### config.mk
export PLATFORM = asap7
export DESIGN_NAME = hazard_stall_unit
export DESIGN_NICKNAME = d
export VERILOG_FILES = /design/src/rtl/hazard_stall_unit_pkg.sv /design/src/rtl/stall_echo_counter.sv /design/src/rtl/hazard_stall_unit.sv
export SDC_FILE = /design/constraint.sdc
export NUM_CORES = 1
export LEC_CHECK = 0
export BUFFER_PORTS_ARGS = -buffer_cell BUFx2_ASAP7_75t_R
export CAP_MARGIN = 20
export CORE_ASPECT_RATIO = 1.1
export CORE_MARGIN = 0.75
export CORE_UTILIZATION = 26
export CORNER = BC
export CTS_CLUSTER_DIAMETER = 15
export DETAILED_ROUTE_END_ITERATION = 8
export SLEW_MARGIN = 20
export SYNTH_ARGS = -nofsm -noshare
export SYNTH_HDL_FRONTEND = slang
export SYNTH_SLANG_ARGS = --single-unit
### constraint.sdc
# times in ps, capacitances in fF
create_clock -name clk -period 350 [get_ports clk]
set_input_delay 70 -clock clk [delete_from_list [all_inputs] [get_ports clk]]
set_output_delay 70 -clock clk [all_outputs]
set_load 0.5 [all_outputs]
### src/rtl/hazard_stall_unit_pkg.sv
// Shared types for the decode/post-decode hazard and stall controller.
//  - hz_src_e    : bit positions of the individual stall causes
//  - out_state_e : output-transfer handshake states
//  - fwd_hit_t   : per-stage forwarding view for the three-operand (d,s,t) decode
//  - RIDX_W_DEF  : default register index width
package hazard_stall_unit_pkg;

  localparam int RIDX_W_DEF = 5;

  typedef enum logic [1:0] {
    HZ_LOAD   = 2'd0,
    HZ_MULDIV = 2'd1,
    HZ_OUT    = 2'd2
  } hz_src_e;

  typedef enum logic [0:0] {
    OUT_IDLE = 1'b0,
    OUT_WAIT = 1'b1
  } out_state_e;

  // One post-decode stage's forwarding hits, one bit per decode operand.
  typedef struct packed {
    logic d;
    logic s;
    logic t;
  } fwd_hit_t;

endpackage

### src/rtl/stall_echo_counter.sv
// Retriggerable window generator.
//  clk, rstn : clock, async active-low reset
//  trig      : reloads the window counter with LAT
//  window    : high for LAT cycles after the last trig cycle (registered)
module stall_echo_counter #(
  parameter int LAT = 1
) (
  input  logic clk,
  input  logic rstn,
  input  logic trig,
  output logic window
);

  localparam int CW = $clog2(LAT + 1);

  logic [CW-1:0] cnt_d;
  logic [CW-1:0] cnt_q;
  logic          window_q;

  // Next window count: reload on trigger, otherwise drain to zero.
  always_comb begin
    cnt_d = cnt_q;
    if (trig) begin
      cnt_d = CW'(LAT);
    end else if (cnt_q != '0) begin
      cnt_d = cnt_q - CW'(1);
    end else begin
      cnt_d = cnt_q;
    end
  end

  // Window counter and its registered non-zero flag.
  always_ff @(posedge clk or negedge rstn) begin
    if (!rstn) begin
      cnt_q    <= '0;
      window_q <= 1'b0;
    end else begin
      cnt_q    <= cnt_d;
      window_q <= (cnt_d != '0);
    end
  end

  assign window = window_q;

endmodule

### src/rtl/hazard_stall_unit.sv
// Hazard/stall controller between decode and the post-decode stages.
//  dec_src_*    : decode source operands (valid, packed indices, operand j at bits j*RIDX_W)
//  dec_muldiv*  : decode starts a mul/div and its destination
//  pos_*        : post-decode stage destinations (stage 0 youngest) and load flags
//  out_req/ack  : output transfer handshake
//  fwd_hit      : bit i*NSRC+j set when stage i can forward to source j
//  stall_pc     : hold PC/decode this cycle (combinational)
//  stall_phase  : registered stall window, LOAD_LATENCY cycles past the last stall
//  muldiv_busy  : mul/div occupancy counter non-zero
module hazard_stall_unit
  import hazard_stall_unit_pkg::*;
#(
  parameter int LOAD_LATENCY   = 1,
  parameter int POST_DEC_LD    = 3,
  parameter int NSRC           = 3,
  parameter int LOAD_HAZ_DEPTH = 3,
  parameter int MULDIV_LAT     = 4,
  parameter int RIDX_W         = RIDX_W_DEF
) (
  input  logic                          clk,
  input  logic                          rstn,
  input  logic [NSRC-1:0]               dec_src_vld,
  input  logic [NSRC*RIDX_W-1:0]        dec_src_idx,
  input  logic                          dec_muldiv,
  input  logic [RIDX_W-1:0]             dec_muldiv_dst,
  input  logic [POST_DEC_LD-1:0]        pos_dst_vld,
  input  logic [POST_DEC_LD*RIDX_W-1:0] pos_dst_idx,
  input  logic [POST_DEC_LD-1:0]        pos_is_load,
  input  logic                          out_req,
  input  logic                          out_ack,
  output logic [POST_DEC_LD*NSRC-1:0]   fwd_hit,
  output logic                          stall_pc,
  output logic                          stall_phase,
  output logic                          muldiv_busy
);

  localparam int MDW = $clog2(MULDIV_LAT + 1);

  localparam logic [0:0] ST_IDLE = OUT_IDLE;
  localparam logic [0:0] ST_WAIT = OUT_WAIT;

  logic [POST_DEC_LD-1:0] ld_stage_hit;
  logic [NSRC-1:0]        md_src_hit;
  logic                   load_haz;
  logic                   md_haz;
  logic                   out_haz;
  logic [2:0]             hz_vec;
  logic                   md_load;

  logic [MDW-1:0]         md_cnt_d,    md_cnt_q;
  logic [RIDX_W-1:0]      busy_dst_d,  busy_dst_q;
  logic                   md_busy_q;
  logic [0:0]             state_d,     state_q;

  // Forwarding matrix; register 0 never produces a hit.
  for (genvar i = 0; i < POST_DEC_LD; i++) begin : g_stage
    for (genvar j = 0; j < NSRC; j++) begin : g_src
      assign fwd_hit[i*NSRC+j] = dec_src_vld[j] & pos_dst_vld[i]
                               & (dec_src_idx[j*RIDX_W +: RIDX_W] == pos_dst_idx[i*RIDX_W +: RIDX_W])
                               & (dec_src_idx[j*RIDX_W +: RIDX_W] != '0);
    end
    // Only the youngest LOAD_HAZ_DEPTH stages can still deliver load data too late.
    if (i < LOAD_HAZ_DEPTH) begin : g_ld
      assign ld_stage_hit[i] = pos_is_load[i] & (|fwd_hit[i*NSRC +: NSRC]);
    end else begin : g_no_ld
      assign ld_stage_hit[i] = 1'b0;
    end
  end

  assign load_haz = |ld_stage_hit;

  // Sources that read the register the busy mul/div will write.
  for (genvar j = 0; j < NSRC; j++) begin : g_md_src
    assign md_src_hit[j] = dec_src_vld[j]
                         & (dec_src_idx[j*RIDX_W +: RIDX_W] == busy_dst_q)
                         & (dec_src_idx[j*RIDX_W +: RIDX_W] != '0);
  end

  assign muldiv_busy = md_busy_q;
  // A second mul/div is also held off while the unit is occupied.
  assign md_haz      = md_busy_q & (dec_muldiv | (|md_src_hit));

  // Output handshake FSM; a same-cycle ack in IDLE completes without stalling.
  always_comb begin
    state_d = state_q;
    out_haz = 1'b0;
    case (state_q)
      ST_IDLE: begin
        if (out_req && !out_ack) begin
          state_d = ST_WAIT;
          out_haz = 1'b1;
        end else begin
          state_d = ST_IDLE;
          out_haz = 1'b0;
        end
      end
      ST_WAIT: begin
        if (out_ack) begin
          state_d = ST_IDLE;
          out_haz = 1'b0;
        end else begin
          state_d = ST_WAIT;
          out_haz = 1'b1;
        end
      end
      default: begin
        state_d = ST_IDLE;
        out_haz = 1'b0;
      end
    endcase
  end

  assign hz_vec[HZ_LOAD]   = load_haz;
  assign hz_vec[HZ_MULDIV] = md_haz;
  assign hz_vec[HZ_OUT]    = out_haz;
  assign stall_pc          = |hz_vec;

  // A mul/div only issues when decode actually advances.
  assign md_load = dec_muldiv & ~stall_pc;

  // Mul/div occupancy counter and captured destination.
  always_comb begin
    md_cnt_d   = md_cnt_q;
    busy_dst_d = busy_dst_q;
    if (md_load) begin
      md_cnt_d   = MDW'(MULDIV_LAT);
      busy_dst_d = dec_muldiv_dst;
    end else if (md_cnt_q != '0) begin
      md_cnt_d   = md_cnt_q - MDW'(1);
      busy_dst_d = busy_dst_q;
    end else begin
      md_cnt_d   = md_cnt_q;
      busy_dst_d = busy_dst_q;
    end
  end

  // State registers for mul/div tracking and the output FSM.
  always_ff @(posedge clk or negedge rstn) begin
    if (!rstn) begin
      md_cnt_q   <= '0;
      busy_dst_q <= '0;
      md_busy_q  <= 1'b0;
      state_q    <= ST_IDLE;
    end else begin
      md_cnt_q   <= md_cnt_d;
      busy_dst_q <= busy_dst_d;
      md_busy_q  <= (md_cnt_d != '0);
      state_q    <= state_d;
    end
  end

  stall_echo_counter #(
    .LAT (LOAD_LATENCY)
  ) u_echo (
    .clk    (clk),
    .rstn   (rstn),
    .trig   (stall_pc),
    .window (stall_phase)
  );

endmodule

==> flow_metrics.tcl <==
set metrics [dict create \
    port_buffers 60 \
    drtIter0Drc 18 \
    clkLatencyLatePin_ps 29 \
    yosys_warnings 1 \
    wl_per_cell_um 1.85 \
    clock_skew_ps 1.92 \
    grt_pass1_wl_um 791 \
    viasPerCell 5.81 \
    cts-root-buf "BUFx2" \
    fin_setup_tns_ps 0 \
    fin_crit_sh 0.839 \
    max_cap_violations 0 \
    ctsHoldBuffers 0 \
    worst-path-max-fanout 5 \
    setup_ws_ps 56.3 \
    yosysSeqAreaShare 0.204 \
    core-area_um2 77.3 \
    outcome "finished clean" \
    p_leak_nw 17.7 \
    pre_cts_ws_ps 57.0 \
    h-tree-depth 1 \
    drive_gt1_frac 0.743 \
    cts_resized 0 \
    postRouteWirelength_um 506 \
    grt-ovfl-total 0 \
    worst-slew-pin-transition_ps 46.7 \
    setup_viol 0 \
    pwr_density_cell_mw_per_mm2 10800 \
    cts_buffers 3 \
    required_ps 280 \
    clock_path_buffers 2 \
    vias 1591 \
    io_pins 61 \
    hold_viol 0 \
    grt_max_degree 15 \
    hold_path_class "primary input to async pin" \
    crit_path_end_kind "output port" \
    dr.pass1.iters 2 \
    area_growth_pct 34.0 \
    die_h_um 10.8 \
    clock-sinks 11 \
    critical_path_class "primary input to output port" \
    ys_ff_latch 11 \
    netlist_area_um2 20.4 \
    tritoncts "done" \
    die_w_um 9.95 \
    final_net_count 256 \
    relSlewSlack 0.854 \
    ant_nets 0 \
    fp.dieArea_um2 107 \
    synth_cells 133 \
    slew_viol_final 0 \
    grt_pass1_vias 1615 \
    critical_path_arrival_ps 224 \
    start_kind "primary input" \
    antennaDiodeCount 0 \
    rsz0062_at_grt "no" \
    rr_worst_depth 7 \
    cts_setup_buffers 0 \
    peakVddDrop_v 0.00198 \
    synth.avg_cell_area_um2 0.153 \
    row_count 34 \
    start_util 0.264 \
    drc_errors 0 \
    grt_usage 0.0596 \
    fmax_ghz 3.40 \
    synth_cell_types 23 \
    dp_hpwl_um 423 \
    gp_congestion 0.527 \
    finalCriticalPeriod_ps 294 \
    clk_pin_slew_ps 15 \
]
## cell families after synthesis
| logic type | count (synthesis) | share of synthesized area |
|---|---|---|
| xor gates and xnor gates | 60 | 0.472 |
| and+or+nand+nor | 35 | 0.182 |
| AOI/OAI and AO/OA | 18 | 0.118 |
| DFF | 11 | 0.204 |
| buffers and inverters | 8 | 0.0222 |
| other | 1 | 0.00214 |
## layer usage
metal,GRT usage,vias to the layer above,wire (µm)
M1,-,607,-
M2,0.125,861,196
M3,0.130,96,253
M4,0.0194,27,38
M5,0.0118,0,17
M6,0,0,0
M7,0,-,0
## cell type report
| class | count | area, µm² |
|---|---|---|
| clock buffers | 4 | 0.292 |
| fillers | 397 | 50.0 |
| inverters | 7 | 0.306 |
| multi-input cells | 113 | 15.7 |
| flip-flops and latches | 11 | 4.17 |
| well taps | 68 | 1.98 |
| tie cells | 11 | 0.481 |
| repair buffers | 60 | 4.37 |
## flip-flops by register name, indices dropped and copies added (netlist names)
register       cells
busy_dst_q         5
muldiv_busy        1
md_cnt_q           3
u_echo.window      1
state_q            1
## placed cells by master (no fill, tap or decap)
cell and instances:
AO211x2 1, AO21x1 1, AO22x1 1, BUFx2 64, XNOR2x2 45, OR4x1 3, XOR2x2 15, OR4x2 1
AND3x1 2, AOI21x1 1, OR5x2 1, OA22x2 1, OA31x2 3, INVx1 7, OA21x2 9, AND4x2 12
DFFASRHQNx1 11, NOR2x1 1, AND4x1 6, NAND2x1 6, AND5x1 3, OA211x2 1, TIEHIx1 11
## per-stage QoR
step                      utilization  cell area (µm²)  total power, W  instances  hold slack (ps)
after floorplan                     -             20.8        0.000229        143             37.9
after global placement          0.350             27.0        0.000265        270             39.9
after global routing            0.354             27.3        0.000307        274             40.0
after CTS                       0.354             27.3        0.000296        274             40.5
after detailed placement        0.350             27.0        0.000266        270             40.5
final                           0.354             27.3        0.000295        274             39.8
## critical path, cell delays in order
cell    delay [ps]
BUFx2           18
OR4x1           28
OA21x2          22
AO22x1          20
OA22x2          20
OR4x2           30
BUFx2           15
## power by group
group	internal, W	total, W	switching [W]
clock network	0.0000151	0.0000302	0.0000151
registers	0.0000729	0.0000984	0.0000255
logic	0.000114	0.000167	0.0000528
total	0.000202	0.000295	0.0000934
## path summary, 6_finish.rpt
kind | endpoint | slack, ps | from
max in group asynchronous | busy_dst_q[1] | 299 | rstn
min reg2reg | state_q | 40 | state_q
max | stall_pc | 56 | dec_src_idx[11]
min in group clk | state_q | 40 | state_q
max reg2reg | busy_dst_q[3] | 106 | busy_dst_q[2]
min | md_cnt_q[0] | 40 | rstn
## Yosys cell counts
cell / instances / area [µm²]
OA31x2: 3 / 0.656
NAND2x1: 6 / 0.525
OR4x2: 1 / 0.117
NOR2x1: 1 / 0.0875
AND4x2: 12 / 1.40
OR4x1: 3 / 0.306
AO211x2: 1 / 0.233
OA21x2: 9 / 0.919
XOR2x2: 15 / 2.41
BUFx6f: 1 / 0.146
OR5x2: 1 / 0.131
AND5x1: 3 / 0.350
AND3x1: 2 / 0.175
OA211x2: 1 / 0.117
AO22x1: 1 / 0.131
DFFASRHQNx1: 11 / 4.17
AOI21x1: 1 / 0.117
TIEHIx1: 1 / 0.0437
AND4x1: 6 / 0.612
OA22x2: 1 / 0.146
INVx1: 7 / 0.306
XNOR2x2: 45 / 7.22
AO21x1: 1 / 0.0875
(Power assumes the default switching activity.)
